--- src/rtl/pipe_trace_buffer.sv ---
// pipe_trace_buffer: trigger-and-capture trace unit for the 16-bit pipelined CPU.
// It records NUM_CH stage buses into a circular buffer on each qualified cycle.
// Capture stops a programmable number of samples after a masked-compare trigger.
// The capture is then drained oldest-first over a valid/ready port.
// Optional feature macro: PIPE_TRACE_TIMESTAMP_EN. When it is defined, a 16-bit
// cycle stamp is stored with every sample and presented on rd_ts.
module pipe_trace_buffer #(
   parameter int DATA_W = 16,
   parameter int NUM_CH = 4,
   parameter int DEPTH  = 16,
   parameter int AW     = $clog2(DEPTH),
   parameter int SW     = (NUM_CH > 1) ? $clog2(NUM_CH) : 1
) (
   input  logic                     clk,
   input  logic                     reset_n,
   input  logic                     sample_en,
   input  logic [NUM_CH*DATA_W-1:0] ch_data,
   input  logic                     arm,
   input  logic                     abort,
   input  logic [SW-1:0]            trig_ch,
   input  logic [DATA_W-1:0]        trig_value,
   input  logic [DATA_W-1:0]        trig_mask,
   input  logic [AW-1:0]            post_count,
   output logic                     rd_valid,
   input  logic                     rd_ready,
   output logic [NUM_CH*DATA_W-1:0] rd_data,
   output logic                     rd_last,
   output logic [1:0]               state,
   output logic [AW:0]              fill
`ifdef PIPE_TRACE_TIMESTAMP_EN
   ,
   output logic [15:0]              rd_ts
`endif
);

   localparam int CW = NUM_CH * DATA_W;
`ifdef PIPE_TRACE_TIMESTAMP_EN
   localparam int TS_W = 16;
`else
   localparam int TS_W = 0;
`endif
   localparam int MEM_W = CW + TS_W;

   localparam logic [AW:0] DEPTH_L  = (AW+1)'(DEPTH);
   localparam logic [AW:0] FILL_ONE = (AW+1)'(1);
   localparam logic [AW-1:0] PTR_ONE = AW'(1);
   localparam logic [SW:0] NUM_CH_L = (SW+1)'(NUM_CH);

   typedef enum logic [1:0] {
      ST_IDLE = 2'b00,
      ST_PRE  = 2'b01,
      ST_POST = 2'b10,
      ST_READ = 2'b11
   } state_t;

   state_t            state_reg, state_next;
   logic [AW-1:0]     wr_ptr_reg, wr_ptr_next;
   logic [AW-1:0]     rd_ptr_reg, rd_ptr_next;
   logic [AW:0]       fill_reg, fill_next;
   logic [AW-1:0]     remain_reg, remain_next;
   logic [MEM_W-1:0]  mem [DEPTH];
   logic [MEM_W-1:0]  rd_q_reg;
   logic [MEM_W-1:0]  wr_word;
   logic              wr_en;
   logic              trig_ch_ok;
   logic              trig_hit;
   logic [DATA_W-1:0] trig_sel;
   logic [DATA_W-1:0] ch_word [NUM_CH];

   // Split the packed channel bus into one word per channel.
   for (genvar gi = 0; gi < NUM_CH; gi++) begin : g_ch
      assign ch_word[gi] = ch_data[gi*DATA_W +: DATA_W];
   end

   // A channel index beyond NUM_CH must never fire, so it is screened before the compare.
   assign trig_ch_ok = ({1'b0, trig_ch} < NUM_CH_L);
   assign trig_sel   = trig_ch_ok ? ch_word[trig_ch] : '0;
   assign trig_hit   = sample_en && trig_ch_ok &&
                       (((trig_sel ^ trig_value) & trig_mask) == '0);

   // Samples are written only while capturing; abort suppresses the write.
   assign wr_en = sample_en && !abort &&
                  ((state_reg == ST_PRE) || (state_reg == ST_POST));

`ifdef PIPE_TRACE_TIMESTAMP_EN
   logic [15:0] ts_reg;

   // Free-running cycle stamp that is stored beside every sample.
   always_ff @(posedge clk or negedge reset_n) begin
      if (!reset_n) ts_reg <= '0;
      else          ts_reg <= ts_reg + 16'd1;
   end

   assign wr_word = {ts_reg, ch_data};
`else
   assign wr_word = ch_data;
`endif

   // State register.
   always_ff @(posedge clk or negedge reset_n) begin
      if (!reset_n) state_reg <= ST_IDLE;
      else          state_reg <= state_next;
   end

   // Next-state logic; abort wins over every other event, including arm.
   always_comb begin
      state_next = state_reg;
      if (abort) begin
         state_next = ST_IDLE;
      end else begin
         case (state_reg)
            ST_IDLE: if (arm) state_next = ST_PRE;
            ST_PRE:  if (trig_hit) state_next = (remain_reg == '0) ? ST_READ : ST_POST;
            ST_POST: if (sample_en && (remain_reg == PTR_ONE)) state_next = ST_READ;
            ST_READ: if (rd_ready && (fill_reg == FILL_ONE)) state_next = ST_IDLE;
            default: state_next = ST_IDLE;
         endcase
      end
   end

   // Pointer, fill and post-trigger countdown updates.
   always_comb begin
      wr_ptr_next = wr_ptr_reg;
      rd_ptr_next = rd_ptr_reg;
      fill_next   = fill_reg;
      remain_next = remain_reg;
      if (abort) begin
         fill_next = '0;
      end else begin
         case (state_reg)
            ST_IDLE: begin
               if (arm) begin
                  wr_ptr_next = '0;
                  fill_next   = '0;
                  remain_next = post_count;
               end
            end
            ST_PRE, ST_POST: begin
               if (wr_en) begin
                  wr_ptr_next = wr_ptr_reg + PTR_ONE;
                  fill_next   = (fill_reg == DEPTH_L) ? fill_reg : fill_reg + FILL_ONE;
                  if (state_reg == ST_POST) remain_next = remain_reg - PTR_ONE;
               end
            end
            ST_READ: begin
               // rd_valid is always high here, so rd_ready alone means accept.
               if (rd_ready) begin
                  rd_ptr_next = rd_ptr_reg + PTR_ONE;
                  fill_next   = fill_reg - FILL_ONE;
               end
            end
            default: ;
         endcase
         // On entry to READ, point at the oldest entry: wr_ptr once the ring has wrapped.
         if ((state_next == ST_READ) && (state_reg != ST_READ))
            rd_ptr_next = (fill_next == DEPTH_L) ? wr_ptr_next : '0;
      end
   end

   // Datapath registers.
   always_ff @(posedge clk or negedge reset_n) begin
      if (!reset_n) begin
         wr_ptr_reg <= '0;
         rd_ptr_reg <= '0;
         fill_reg   <= '0;
         remain_reg <= '0;
      end else begin
         wr_ptr_reg <= wr_ptr_next;
         rd_ptr_reg <= rd_ptr_next;
         fill_reg   <= fill_next;
         remain_reg <= remain_next;
      end
   end

   // Sample RAM with a registered write-first read. The read is addressed by the
   // next read pointer, so rd_q_reg already holds the entry rd_ptr will point at.
   // The bypass covers a single-entry capture whose only sample is written on the
   // same edge that enters READ.
   always_ff @(posedge clk) begin
      if (wr_en) mem[wr_ptr_reg] <= wr_word;
      rd_q_reg <= (wr_en && (wr_ptr_reg == rd_ptr_next)) ? wr_word : mem[rd_ptr_next];
   end

   // Outputs; read-side data is forced to zero whenever nothing is being offered.
   always_comb begin
      rd_valid = (state_reg == ST_READ);
      rd_last  = rd_valid && (fill_reg == FILL_ONE);
      rd_data  = rd_valid ? rd_q_reg[CW-1:0] : '0;
`ifdef PIPE_TRACE_TIMESTAMP_EN
      rd_ts    = rd_valid ? rd_q_reg[MEM_W-1 -: 16] : '0;
`endif
      state    = state_reg;
      fill     = fill_reg;
   end

endmodule

--- config.mk ---
export PLATFORM = ihp-sg13g2
export DESIGN_NAME = pipe_trace_buffer
export DESIGN_NICKNAME = d
export VERILOG_FILES = /design/src/rtl/pipe_trace_buffer.sv
export SDC_FILE = /design/constraint.sdc
export NUM_CORES = 1
export LEC_CHECK = 0
export ABC_AREA = 1
export BUFFER_PORTS_ARGS = -buffer_cell sg13g2_buf_2
export CORE_UTILIZATION = 50
export DETAILED_ROUTE_END_ITERATION = 6
export PLACE_DENSITY = 0.68
export SLEW_MARGIN = 5
export SYNTH_ARGS = -nofsm -noshare
export SYNTH_HDL_FRONTEND = slang
export SYNTH_SLANG_ARGS = --single-unit
--- constraint.sdc ---
create_clock -name clk -period 2.1 [get_ports clk]
set_input_delay 0.315 -clock clk [delete_from_list [all_inputs] [get_ports clk]]
set_output_delay 0.315 -clock clk [all_outputs]
set_load 0.1 [all_outputs]
# [After elaboration in Yosys (flattened, before gate mapping)]
# Memories as Yosys holds them, arrays and structs flattened. A register that Yosys moved wholly into a read port is not among the register bits.
# Cells that the tools add are included.
[word_totals] reg_bits=19 mem_bits_rw=1024 input_bits=108 out_inout_bits=73 elab_cells=75 n_memories=1
[memory_table] memory="mem" words=16 width=64 rd=1 rd_ports_with_merged_regs=1 write_ports=1 line="61" text="logic [MEM_W-1:0] mem [DEPTH];"
[classes] add_sub_neg=5 order_cmp=1 eq_ne=12 n_mux=32 bitwise=4 reduce_logical=15
[op_table] operator="two-way mux 64 bit" count=1
[op_table] operator="two-way mux 4 bit" count=10
[op_table] operator="binary-select mux 16 bit (select 2 bit)" count=1
[op_table] operator="two-way mux 16 bit" count=2
[op_table] operator="two-way mux 5 bit" count=6
[op_table] operator="bitwise AND 16 bit" count=1
[op_table] operator="logical NOT 16 bit" count=1
[op_table] operator="case mux 4 bit (2 select lines)" count=2
[op_table] operator="XOR 16 bit" count=1
[op_table] operator="case mux 5 bit (3 select lines)" count=1
[op_table] operator="equality test 5 bit, second input constant" count=2
[op_table] operator="two-way mux 2 bit" count=5
[op_table] operator="adder 4 x 1 -> 4 bit, second input constant" count=2
[op_table] operator="!= test 2 bit, second input constant" count=4
[op_table] operator="case mux 2 bit (4 select lines)" count=1
[op_table] operator="logical AND 1 bit" count=7
[op_table] operator="equality test 2 bit, second input constant" count=3
[op_table] operator="adder 5 x 1 -> 5 bit, second input constant" count=1
[op_table] operator="equality test 5 x 1 -> 1 bit, second input constant" count=1
[op_table] operator="AND reduction 5 bit" count=1
[op_table] operator="subtractor 5 x 1 -> 5 bit, second input constant" count=1
[op_table] operator="equality test 4 x 1 -> 1 bit, second input constant" count=1
[op_table] operator="logical NOT 4 bit" count=1
[op_table] operator="subtractor 4 x 1 -> 4 bit, second input constant" count=1
[op_table] operator="other kinds (10)" count=12

# [Depth between registers and ports, before layout]
# Gate-level depths: netlist of run 1.
[depth] ltp_word=15 depth_mapped=21 depth_no_buf=19

# [Worst setup path before layout of run 1]
# Ideal clock, no wire load.
[synth_path] kind="flip-flop to output port" from="reg with a tool-made name" to="out rd_data[36]" arrival_time_ns=1.870 required_ns=1.785 slack_ns=-0.085 path_stages_with_launch=11 path_buffers=5 path_cell_list="dfrbpq_1 -> buf_2 -> inv_1 -> buf_1 -> buf_1 -> buf_2 -> buf_2 -> nand2_1 -> nand3_1 -> nand3_1 -> a221oi_1"
[synth_rtl] item="to (decl)" line="26" text="output logic [NUM_CH*DATA_W-1:0] rd_data,"

==> impl_metrics.py, run 1 <==
metrics = {
    "grt": {
        "grt_pass1_vias": 46275,
        "track_usage": 0.1323,
        "grt_max_degree": 17,
        "grt.overflow.total": 0,
        "grt_pass1_wl_mm": 343.7,
        "antenna_found_initial": 0,
    },
    "clock_tree": {
        "clock_sinks": 1047,
        "cts.path.max_buffers": 4,
        "insertion_delay_ns": 0.42,
        "clk_pin_slew_worst_paths_ns": 0.03,
        "cts_tree": "done",
        "cts_buffers": 180,
        "clockRootBuffer": "buf_16",
        "htree_levels": 5,
    },
    "die": {
        "die_h_um": 471.6,
        "die-area_um2": 222400,
        "num_rows": 115,
        "boundaryPins": 181,
        "start_util": 0.5025,
        "coreArea_um2": 189700,
        "tapCellCount": 0,
        "dieWidth_um": 471.6,
    },
    "setup_path": {
        "critPathSlowestCell": "a221oi_1",
        "crit_fanout": 8,
        "criticalPathCategory": "flop to output pin",
        "cp_slowest_stage_delay_ns": 0.24,
        "cp_common_cell": "buf_8",
        "critPathCaptureType": "output pin",
        "ff2ff_path_depth": 11,
        "worst-path-buf-inv": 6,
        "r2r_start": "state[0]",
        "reg2reg_to": "mem[10][62]",
        "cp-start-kind": "flop",
        "r2r_setup_slack_ns": 0.23,
        "cp_cell_sequence": "buf_8 > buf_8 > buf_8 > buf_2 > nand3_1 > o21ai_1 > a22oi_1 > a221oi_1 > buf_2 > buf_16",
        "cp_top_family": "buffers and inverters",
        "arrival_ns": 1.85,
        "crit_required_ns": 1.78,
    },
    "routing": {
        "vias": 46605,
        "viasPerCell": 5.891,
        "dr.first_iter.drc_count": 2969,
        "drt_pass1_iterations": 5,
        "finalWirelength_mm": 234.3,
        "drtAntennaViolNets": 0,
        "drc": 0,
        "post_drt_wl_per_cell_um": 29.62,
    },
    "synthesis": {
        "yosys.area_share.simple": 0.2394,
        "yosysMostFrequentCell": "o21ai_1",
        "synth_area_per_cell_um2": 15.78,
        "synth_comb_area_leader": "simple AND/OR/NAND/NOR gates",
        "yosysUniqueCellTypes": 34,
        "ys_top_cells_by_area": "dfrbpq_1 54%, o21ai_1 12%, nand2_1 8.8%",
        "synth_top_flop_cell": "dfrbpq_1",
        "yosysSeqAreaShare": 0.5381,
        "ys_warn_count": 1,
        "synth_top_cell_area_share": 0.5381,
        "yosysTopAreaCell": "dfrbpq_1",
        "syn_inst": 6041,
        "synthMuxAreaShare": 0,
        "synth_seq_cells": 1047,
        "synth_compound_area_frac": 0.1419,
        "netlist_top_cells_count": "1214 x o21ai_1, 1159 x nand2_1, 1047 x dfrbpq_1",
        "synth-xor-area-share": 0.0007614,
        "synth_area_um2": 95320,
    },
    "timing": {
        "grt_setup_unrepaired": "yes",
        "clock_skew_ns": 0.01626,
        "finalMaxSlewViolations": 0,
        "max_slew_margin": 0.8396,
        "fin_crit_ns": 2.163,
        "worst_slack_ns": -0.06268,
        "fin_hold_ws_ns": 0.1311,
        "setup_viol": 13,
        "drv_fanout": 1,
        "worst_pin_slew_ns": 0.4022,
        "max_freq_ghz": 0.4624,
        "fin_crit_sh": 1.030,
        "hold_viol": 0,
        "fin_setup_tns_ns": -0.3139,
    },
    "place": {
        "dpl.hpwl_mm": 176.5,
        "placed_cells": 7684,
        "globalplace.congestion": 0.5306,
        "place_area_um2": 109900,
        "io_buffers": 180,
    },
    "power_and_ir_drop": {
        "leakagePower_nw": 5083,
        "peakVddDrop_v": 0.02255,
        "power.density_nw_per_um2": 478.8,
    },
    "final_layout": {
        "diodes": 0,
        "largest_reg_flops": 1024,
        "fin_util": 0.6496,
        "final_cell_area_um2": 123200,
        "n_fill_cell": 9270,
        "drive_gt1_frac": 0.1335,
        "area_growth_pct": 29.26,
        "regArea_um2": 51300,
        "multi_input_area_um2": 36880,
        "instances_no_fill": 7911,
        "nets": 8017,
    },
    "flow_run": {
        "max_cap_viol_count": 0,
    },
    "run_status": {
        "violations": "max-fanout violations, negative setup slack",
        "status": "complete, but fails checks",
    },
    "min_path": {
        "hp-class": "input pin to async pin",
    },
}
## per-stage QoR
stage / power (mW) / setup WS, ns
2_1_floorplan: 37.67 / 0.003639
3_5_place_dp: 39.69 / -0.08691
5_1_grt: 60.67 / -0.2419
6_report: 59.00 / -0.06268
3_3_place_gp: 39.43 / 0.03799
4_1_cts: 58.69 / -0.1493
## worst max path at each step
stage                   to  slack, ns  cells past startpoint
2_1_floorplan  rd_data[29]      0.004                      5
3_3_place_gp          flop       0.04                     19
3_5_place_dp    rd_data[0]      -0.09                     12
4_1_cts        rd_data[38]      -0.15                      9
5_1_grt        rd_data[38]      -0.24                     10
6_report        rd_data[3]      -0.06                     10
## area by class of cell
class,instances,area share
flip-flops and latches,1047,0.4164
multi-input cells,4212,0.2993
repair buffers,1220,0.1462
clock buffers,183,0.06737
tie cells,1028,0.06055
inverters,220,0.01015
clock inverters,1,0.00004418
## layout by cell type (no fill, tap or decap), types with 3 or more instances in the layout
cell,n
nor2_2,16
nand3b_1,4
nor2b_1,3
nand2_1,1158
inv_4,4
buf_4,133
buf_8,131
dfrbpq_2,4
inv_2,10
nor2b_2,4
buf_1,521
a21oi_1,143
buf_2,289
nor3_2,3
inv_1,206
a22oi_1,12
tiehi,1028
o21ai_1,1214
a221oi_1,20
and2_1,13
nand3_1,732
nand4_1,4
dfrbpq_1,1043
xnor2_1,3
a21oi_2,84
nand2_2,38
nor3_1,7
nand2b_1,706
buf_16,328
nor2_1,34
nand2b_2,9
## cell families (layout without fill, tap and decap cells)
group                  count (synthesis)  in the layout
flip-flops                          1047           1047
AO/OA/AOI/OAI                       1474           1474
AND/OR/NAND/NOR                     2733           2733
buffers and inverters                781           1624
other                                  1           1028
XOR/XNOR                               5              5
## power by group
| group | switching (mW) | internal (mW) |
|---|---|---|
| clock | 6.31 | 12.7 |
| sequential | 1.25 | 32.2 |
| combinational | 3.55 | 3.01 |
## layer usage
metal   part of all wire  wire [um]  track usage
Metal3              0.47     110600       0.2302
Metal5            0.0050       1165     0.002001
Metal2              0.48     111600       0.2959
Metal4             0.047      10900     0.005929
## what timing repair did
| action | CTS | global route |
|---|---|---|
| endpoints found under the hold margin | 2 | 0 |
| resized for setup | 388 | 223 |
| pin swaps | 142 | 178 |
| hold buffers | 1 | 0 |
| setup buffers | 16 | 34 |
| setup endpoints to repair | 64 | 64 |
Power figures use the tool's default switching activity.
==> run 2: changes to the inputs <==
--- a/config.mk
+++ b/config.mk
@@ -5,9 +5,9 @@
 export SDC_FILE = /design/constraint.sdc
 export NUM_CORES = 1
 export LEC_CHECK = 0
-export ABC_AREA = 1
 export BUFFER_PORTS_ARGS = -buffer_cell sg13g2_buf_2
 export CORE_UTILIZATION = 50
+export CTS_CLUSTER_SIZE = 4
 export DETAILED_ROUTE_END_ITERATION = 6
 export PLACE_DENSITY = 0.68
 export SLEW_MARGIN = 5
==> run 2 against run 1 <==
  * The flow finishes with violations (max-fanout violations)
  * Flip-flop and latch count did not move
  * Final cell count fell by 39%
  * First-iteration DRC count fell by 59%
  * Area after synthesis fell by 6.0%
  * Final area fell by 2.1%
  * Count of clock-buffer cells in the layout rose by 178
  * Largest power group is now the clock network
  * Global-route usage fell by 2.0 points
  * Routed wire length fell by 21%
  * Non-clock buffer count fell by 514
  * Sequential share of layout area rose by 0.89 points
==> impl_metrics.py, run 2 <==
metrics = {
    "die": {
        "dieWidth_um": 458.3,
        "tapCellCount": 0,
        "die-area_um2": 210000,
        "start_util": 0.5049,
        "die_h_um": 458.3,
        "coreArea_um2": 177400,
        "num_rows": 111,
        "boundaryPins": 181,
    },
    "routing": {
        "metal4_length_mm": 1.432,
        "viasPerCell": 5.988,
        "dr.first_iter.drc_count": 1223,
        "finalWirelength_mm": 185.3,
        "post_drt_wl_per_cell_um": 38.37,
        "vias": 28916,
        "wl_metal3_mm": 89.95,
        "drt_pass1_iterations": 5,
        "route.layer.metal2.wl_mm": 92.82,
        "drc": 0,
        "drtAntennaViolNets": 0,
    },
    "timing": {
        "finalMaxSlewViolations": 0,
        "max_freq_ghz": 0.4867,
        "clock_skew_ns": 0.01681,
        "setup_viol": 0,
        "fin_crit_sh": 0.9784,
        "hold_viol": 0,
        "max_slew_margin": 0.8678,
        "drv_fanout": 1,
        "grt_setup_unrepaired": "yes",
        "fin_crit_ns": 2.055,
        "worst_pin_slew_ns": 0.3316,
    },
    "synthesis": {
        "yosysTopAreaCell": "dfrbpq_1",
        "synth_area_um2": 89580,
        "netlist_top_cells_count": "1055 x mux2_1, 1047 x dfrbpq_1, 324 x mux4_1",
        "synth_area_per_cell_um2": 28.84,
        "yosysSeqAreaShare": 0.5726,
        "synth_top_cell_area_share": 0.5726,
        "synth_seq_cells": 1047,
        "syn_inst": 3106,
        "ys_top_cells_by_area": "dfrbpq_1 57%, mux2_1 21%, mux4_1 14%",
        "yosysMostFrequentCell": "mux2_1",
        "ys_warn_count": 1,
        "synth_top_flop_cell": "dfrbpq_1",
        "yosysUniqueCellTypes": 33,
    },
    "setup_path": {
        "criticalPathCategory": "flop to output pin",
        "cp_cell_sequence": "buf_8 > buf_16 > buf_8 > mux4_1 > mux4_1 > and2_2 > buf_16",
        "cp_slowest_stage_delay_ns": 0.27,
        "crit_fanout": 8,
        "arrival_ns": 1.74,
        "crit_required_ns": 1.78,
        "cp-start-kind": "flop",
        "critPathSlowestCell": "mux4_1",
        "critPathCaptureType": "output pin",
    },
    "place": {
        "placed_cells": 4444,
        "io_buffers": 180,
        "dpl.hpwl_mm": 135.2,
        "globalplace.congestion": 0.5275,
    },
    "power_and_ir_drop": {
        "peakVddDrop_v": 0.008050,
        "leakagePower_nw": 4777,
        "power.density_nw_per_um2": 542.6,
        "total_power_mw": 65.46,
    },
    "grt": {
        "grt_pass1_wl_mm": 268.0,
        "grt.overflow.total": 0,
        "antenna_found_initial": 1,
        "track_usage": 0.1126,
        "grt_max_degree": 17,
        "grt_pass1_vias": 32327,
    },
    "final_layout": {
        "instances_no_fill": 4829,
        "largest_reg_flops": 1024,
        "final_common_cell": "mux2_1",
        "fin_util": 0.6799,
        "area_growth_pct": 34.68,
        "final_cell_mix": "1055 x mux2_1, 1043 x dfrbpq_1, 1028 x tiehi, 458 x buf_16, 324 x mux4_1",
        "nets": 4920,
        "drive_gt1_frac": 0.1824,
        "diodes": 0,
    },
    "clock_tree": {
        "cts_tree": "done",
        "cts.path.max_buffers": 4,
        "clock_sinks": 1047,
        "cts_buffers": 343,
        "htree_levels": 6,
        "clk_pin_slew_worst_paths_ns": 0.02,
        "insertion_delay_ns": 0.43,
        "clockRootBuffer": "buf_16",
    },
    "run_status": {
        "status": "complete, but fails checks",
        "violations": "max-fanout violations",
    },
    "min_path": {
        "hp-class": "input pin to flop",
    },
    "flow_run": {
        "max_cap_viol_count": 0,
    },
}
==> run 2: cell type report <==
cell class / count / area, um2
clock inverters: 1 / 5.443
repair buffers: 706 / 10920
multi-input cells: 1667 / 34470
flip-flops and latches: 1047 / 51300
clock buffers: 361 / 16380
tie cells: 1028 / 7461
inverters: 19 / 107.1
fillers: 7043 / 56790
==> run 2: what timing repair did <==
action,in CTS,in global routing
endpoints found under the hold margin,1,0
gates resized for setup,180,59
hold buffers,1,0
endpoints found under the setup margin,65,63
setup buffers,9,13
pin swaps,13,10
==> run 2: worst paths after layout <==
path                                    start  slack, ns  cells past startpoint       endpoint
worst max-delay path                     flop       0.05                      7    rd_data[10]
worst min-delay path            post_count[0]        0.1                      3  remain_reg[0]
worst max register to register       state[1]       0.17                      8    mem[15][58]
worst min register to register     mem[2][61]       0.31                      1     mem[2][61]
max in group asynchronous             reset_n       1.28                      3  rd_ptr_reg[0]
min in group asynchronous             reset_n       0.46                      2  remain_reg[1]
==> run 2: cells by family after synthesis <==
family | synth area share
other | 0.00008102
AOI/OAI and AO/OA | 0.007590
muxes | 0.3515
DFF | 0.5726
buffers and inverters | 0.04367
and+or+nand+nor | 0.01985
xor gates and xnor gates | 0.004699
==> run 2: metal layers <==
metal   vias up  part of all wire   GRT usage
Metal2    13554              0.50      0.2501
Metal3      237              0.49      0.2013
Metal5        -            0.0060    0.002104
Metal1    15112                 -           -
Metal4       13            0.0077  0.00003940
==> run 2: metrics by stage <==
stage	TNS (ns)	hold WS [ns]	setup slack [ns]	area [um2]
after floorplan	0	0.2721	0.05844	97030
after global placement	0	0.2926	0.03025	102400
after detailed placement	0	0.3071	0.02614	102400
after CTS	-0.4341	0.01516	-0.05529	120000
after global routing	-2.037	0.02271	-0.1042	120600
final	0	0.09714	0.04541	120600
==> run 2: report_power, final <==
part           switching, mW  internal [mW]  total (mW)
clock network           8.65           24.9        33.6
registers              0.531           29.1        29.6
logic                   1.03           1.25        2.28
total                   10.2           55.2        65.5
==> run 2: worst max-delay path: cells and delay by family (launching register included) <==
kind | cells | cell delay, ns
multiplexers | 2 | 0.53
flip-flops | 1 | 0.21
AND/OR/NAND/NOR | 1 | 0.14
buffers and inverters | 4 | 0.42
==> run 3: changes to the inputs <==
--- a/config.mk
+++ b/config.mk
@@ -9,7 +9,9 @@
 export CORE_UTILIZATION = 50
 export CTS_CLUSTER_SIZE = 4
 export DETAILED_ROUTE_END_ITERATION = 6
+export GPL_TIMING_DRIVEN = 0
 export PLACE_DENSITY = 0.68
+export SETUP_SLACK_MARGIN = 0.05
 export SLEW_MARGIN = 5
 export SYNTH_ARGS = -nofsm -noshare
 export SYNTH_HDL_FRONTEND = slang
==> run 3 against run 2 <==
  * The run ends with max-fanout violations, negative setup slack unresolved
  * Fmax down 3.3%
  * Routed wire length up 18%
  * Utilization up 1.2 points
  * Hold slack better by 0.042 ns
  * Clock power about the same
  * Global-route usage up 1.9 points
  * Die area unchanged
  * Sequential power about the same
  * Register-to-register slack worse by 0.06 ns
  * Combinational power up 8%
  * Critical endpoint is now rd_data[31]
  * Largest cell class unchanged
==> impl_metrics.py, run 3 (synthesized netlist as in run 2, its figures left out) <==
metrics = {
    "run_status": {
        "status": "complete, but fails checks",
        "violations": "max-fanout violations, negative setup slack",
    },
    "clock_tree": {
        "cts_hold_buf": 0,
        "cts_buffers": 343,
        "cts_tree": "done",
        "insertion_delay_ns": 0.43,
        "clockRootBuffer": "buf_16",
        "clk_pin_slew_worst_paths_ns": 0.02,
        "htree_levels": 6,
        "cts.path.max_buffers": 4,
        "clock_sinks": 1047,
    },
    "routing": {
        "finalWirelength_mm": 217.9,
        "viasPerCell": 6.273,
        "post_drt_wl_per_cell_um": 44.31,
        "drc": 0,
        "drtAntennaViolNets": 0,
        "vias": 30853,
        "dr.first_iter.drc_count": 1540,
        "drt_pass1_iterations": 4,
    },
    "grt": {
        "track_usage": 0.1315,
        "grt_pass1_vias": 33111,
        "grt_pass1_wl_mm": 301.3,
        "antenna_found_initial": 1,
        "grt.overflow.total": 0,
        "grt_max_degree": 17,
    },
    "power_and_ir_drop": {
        "leakagePower_nw": 4699,
        "peakVddDrop_v": 0.01008,
        "power.density_nw_per_um2": 535.5,
    },
    "timing": {
        "max_slew_margin": 0.7960,
        "finalMaxSlewViolations": 0,
        "fin_crit_sh": 1.012,
        "setup_viol": 5,
        "worst_slack_ns": -0.02438,
        "worst_pin_slew_ns": 0.5114,
        "clock_skew_ns": 0.01623,
        "drv_fanout": 2,
        "fin_crit_ns": 2.124,
        "hold_viol": 0,
        "grt_setup_unrepaired": "yes",
        "max_freq_ghz": 0.4707,
    },
    "setup_path": {
        "cp-start-kind": "flop",
        "crit_required_ns": 1.78,
        "cp_cell_sequence": "buf_8 > buf_16 > buf_16 > buf_16 > mux4_1 > mux4_1 > and2_1 > buf_8",
        "ff2ff_path_depth": 12,
        "criticalPathCategory": "flop to output pin",
        "cp_top_family": "multiplexers",
        "arrival_ns": 1.81,
        "worst-path-buf-inv": 5,
        "r2r_start": "state[1]",
        "cp_common_cell": "buf_16",
        "cp_slowest_stage_delay_ns": 0.28,
        "critPathSlowestCell": "dfrbpq_2",
        "crit_fanout": 8,
        "critPathCaptureType": "output pin",
        "r2r_setup_slack_ns": 0.11,
        "reg2reg_to": "mem[10][30]",
    },
    "die": {
        "die-area_um2": 210000,
        "start_util": 0.5049,
        "die_h_um": 458.3,
        "boundaryPins": 181,
        "num_rows": 111,
        "coreArea_um2": 177400,
        "dieWidth_um": 458.3,
        "tapCellCount": 0,
    },
    "final_layout": {
        "area_growth_pct": 37.04,
        "regArea_um2": 51300,
        "drive_gt1_frac": 0.1942,
        "final_common_cell": "mux2_1",
        "final_cell_mix": "1052 x mux2_1, 1043 x dfrbpq_1, 1028 x tiehi, 448 x buf_16, 324 x mux4_1",
        "n_fill_cell": 6884,
        "nets": 5008,
        "multi_input_area_um2": 34460,
        "fin_util": 0.6918,
        "largest_reg_flops": 1024,
    },
    "flow_run": {
        "max_cap_viol_count": 0,
    },
    "place": {
        "pre_cts_slack_ns": -1.133,
        "io_buffers": 111,
        "dpl.hpwl_mm": 159.1,
        "globalplace.congestion": 0.5265,
    },
    "min_path": {
        "whs_path_depth": 3,
        "hold_start": "post_count[0]",
        "hp-class": "input pin to flop",
        "min_to": "remain_reg[0]",
    },
}
[run 3: changes by cell type in the layout (fill, tap and decap cells not counted), moves of 2 or more]
cell,before,now
and2_2,55,32
buf_16,458,448
buf_2,217,166
buf_8,77,170
and2_1,26,49
buf_1,253,248
nor4_1,6,4
mux2_2,0,3
nor4_2,1,3
mux2_1,1055,1052
buf_4,61,123
[run 3: worst register-to-register path, stage by stage, from the launching register on]
cell	delay, ns
dfrbpq_2	0.20
buf_16	0.08
buf_8	0.07
xor2_1	0.12
buf_4	0.13
nand2_2	0.08
nor3_2	0.17
nand2_1	0.10
buf_2	0.15
buf_2	0.22
buf_4	0.15
buf_2	0.21
mux2_1	0.18
[run 3: cell type report]
type | count | share of cell area
Sequential cell | 1047 | 0.4179
Multi-Input combinational cell | 1667 | 0.2807
Clock buffer | 361 | 0.1334
Timing Repair Buffer | 426 | 0.06487
Tie cell | 1028 | 0.06078
Buffer | 368 | 0.04142
Inverter | 19 | 0.0008573
Clock inverter | 1 | 0.00004434
Antenna cell | 1 | 0.00004434
[run 3: repair_timing]
action                     CTS  global route
setup buffers               21            30
setup endpoints to repair  924           731
resized for setup          693           158
pin swaps                   29            24
[run 3: metrics by stage]
stage / setup TNS, ns / hold WS, ns / instances / power (mW) / instance area [um2]
finish: -0.06208 / 0.1392 / 4918 / 65.73 / 122800
detailed placement: -428.61 / 0.3092 / 4509 / 31.99 / 99960
global placement: -16.05 / 0.3017 / 4244 / 31.86 / 98040
floorplan: 0 / 0.2721 / 4133 / 31.29 / 97030
global route: -5.189 / 0.04289 / 4917 / 66.92 / 122700
CTS: -0.9574 / 0.04556 / 4890 / 65.58 / 121000
[run 3: power breakdown]
| part | switching [mW] | internal (mW) | total (mW) |
|---|---|---|---|
| Sequential | 0.515 | 29.1 | 29.6 |
| Clock | 8.74 | 24.9 | 33.7 |
| Combinational | 1.14 | 1.33 | 2.47 |
| Total | 10.4 | 55.3 | 65.7 |
[run 3: worst max-delay path by stage]
stage                            from          end  slack [ns]  cells past startpoint
after floorplan              state[1]  rd_data[54]        0.06                      6
after global placement    ch_data[46]         flop       -0.38                     10
after detailed placement   trig_ch[1]         flop       -1.13                     13
after CTS                        flop   rd_data[1]       -0.07                      7
after global routing             flop  rd_data[42]       -0.16                      9
final                            flop  rd_data[31]       -0.02                      8
[run 3: per-layer routing]
layer | GRT usage | up-vias | wire, um
Metal4 | 0.004275 | 18 | 5125
Metal2 | 0.2945 | 14961 | 108300
Metal1 | - | 15310 | -
Metal3 | 0.2302 | 564 | 104100
Metal5 | 0.001667 | - | 366
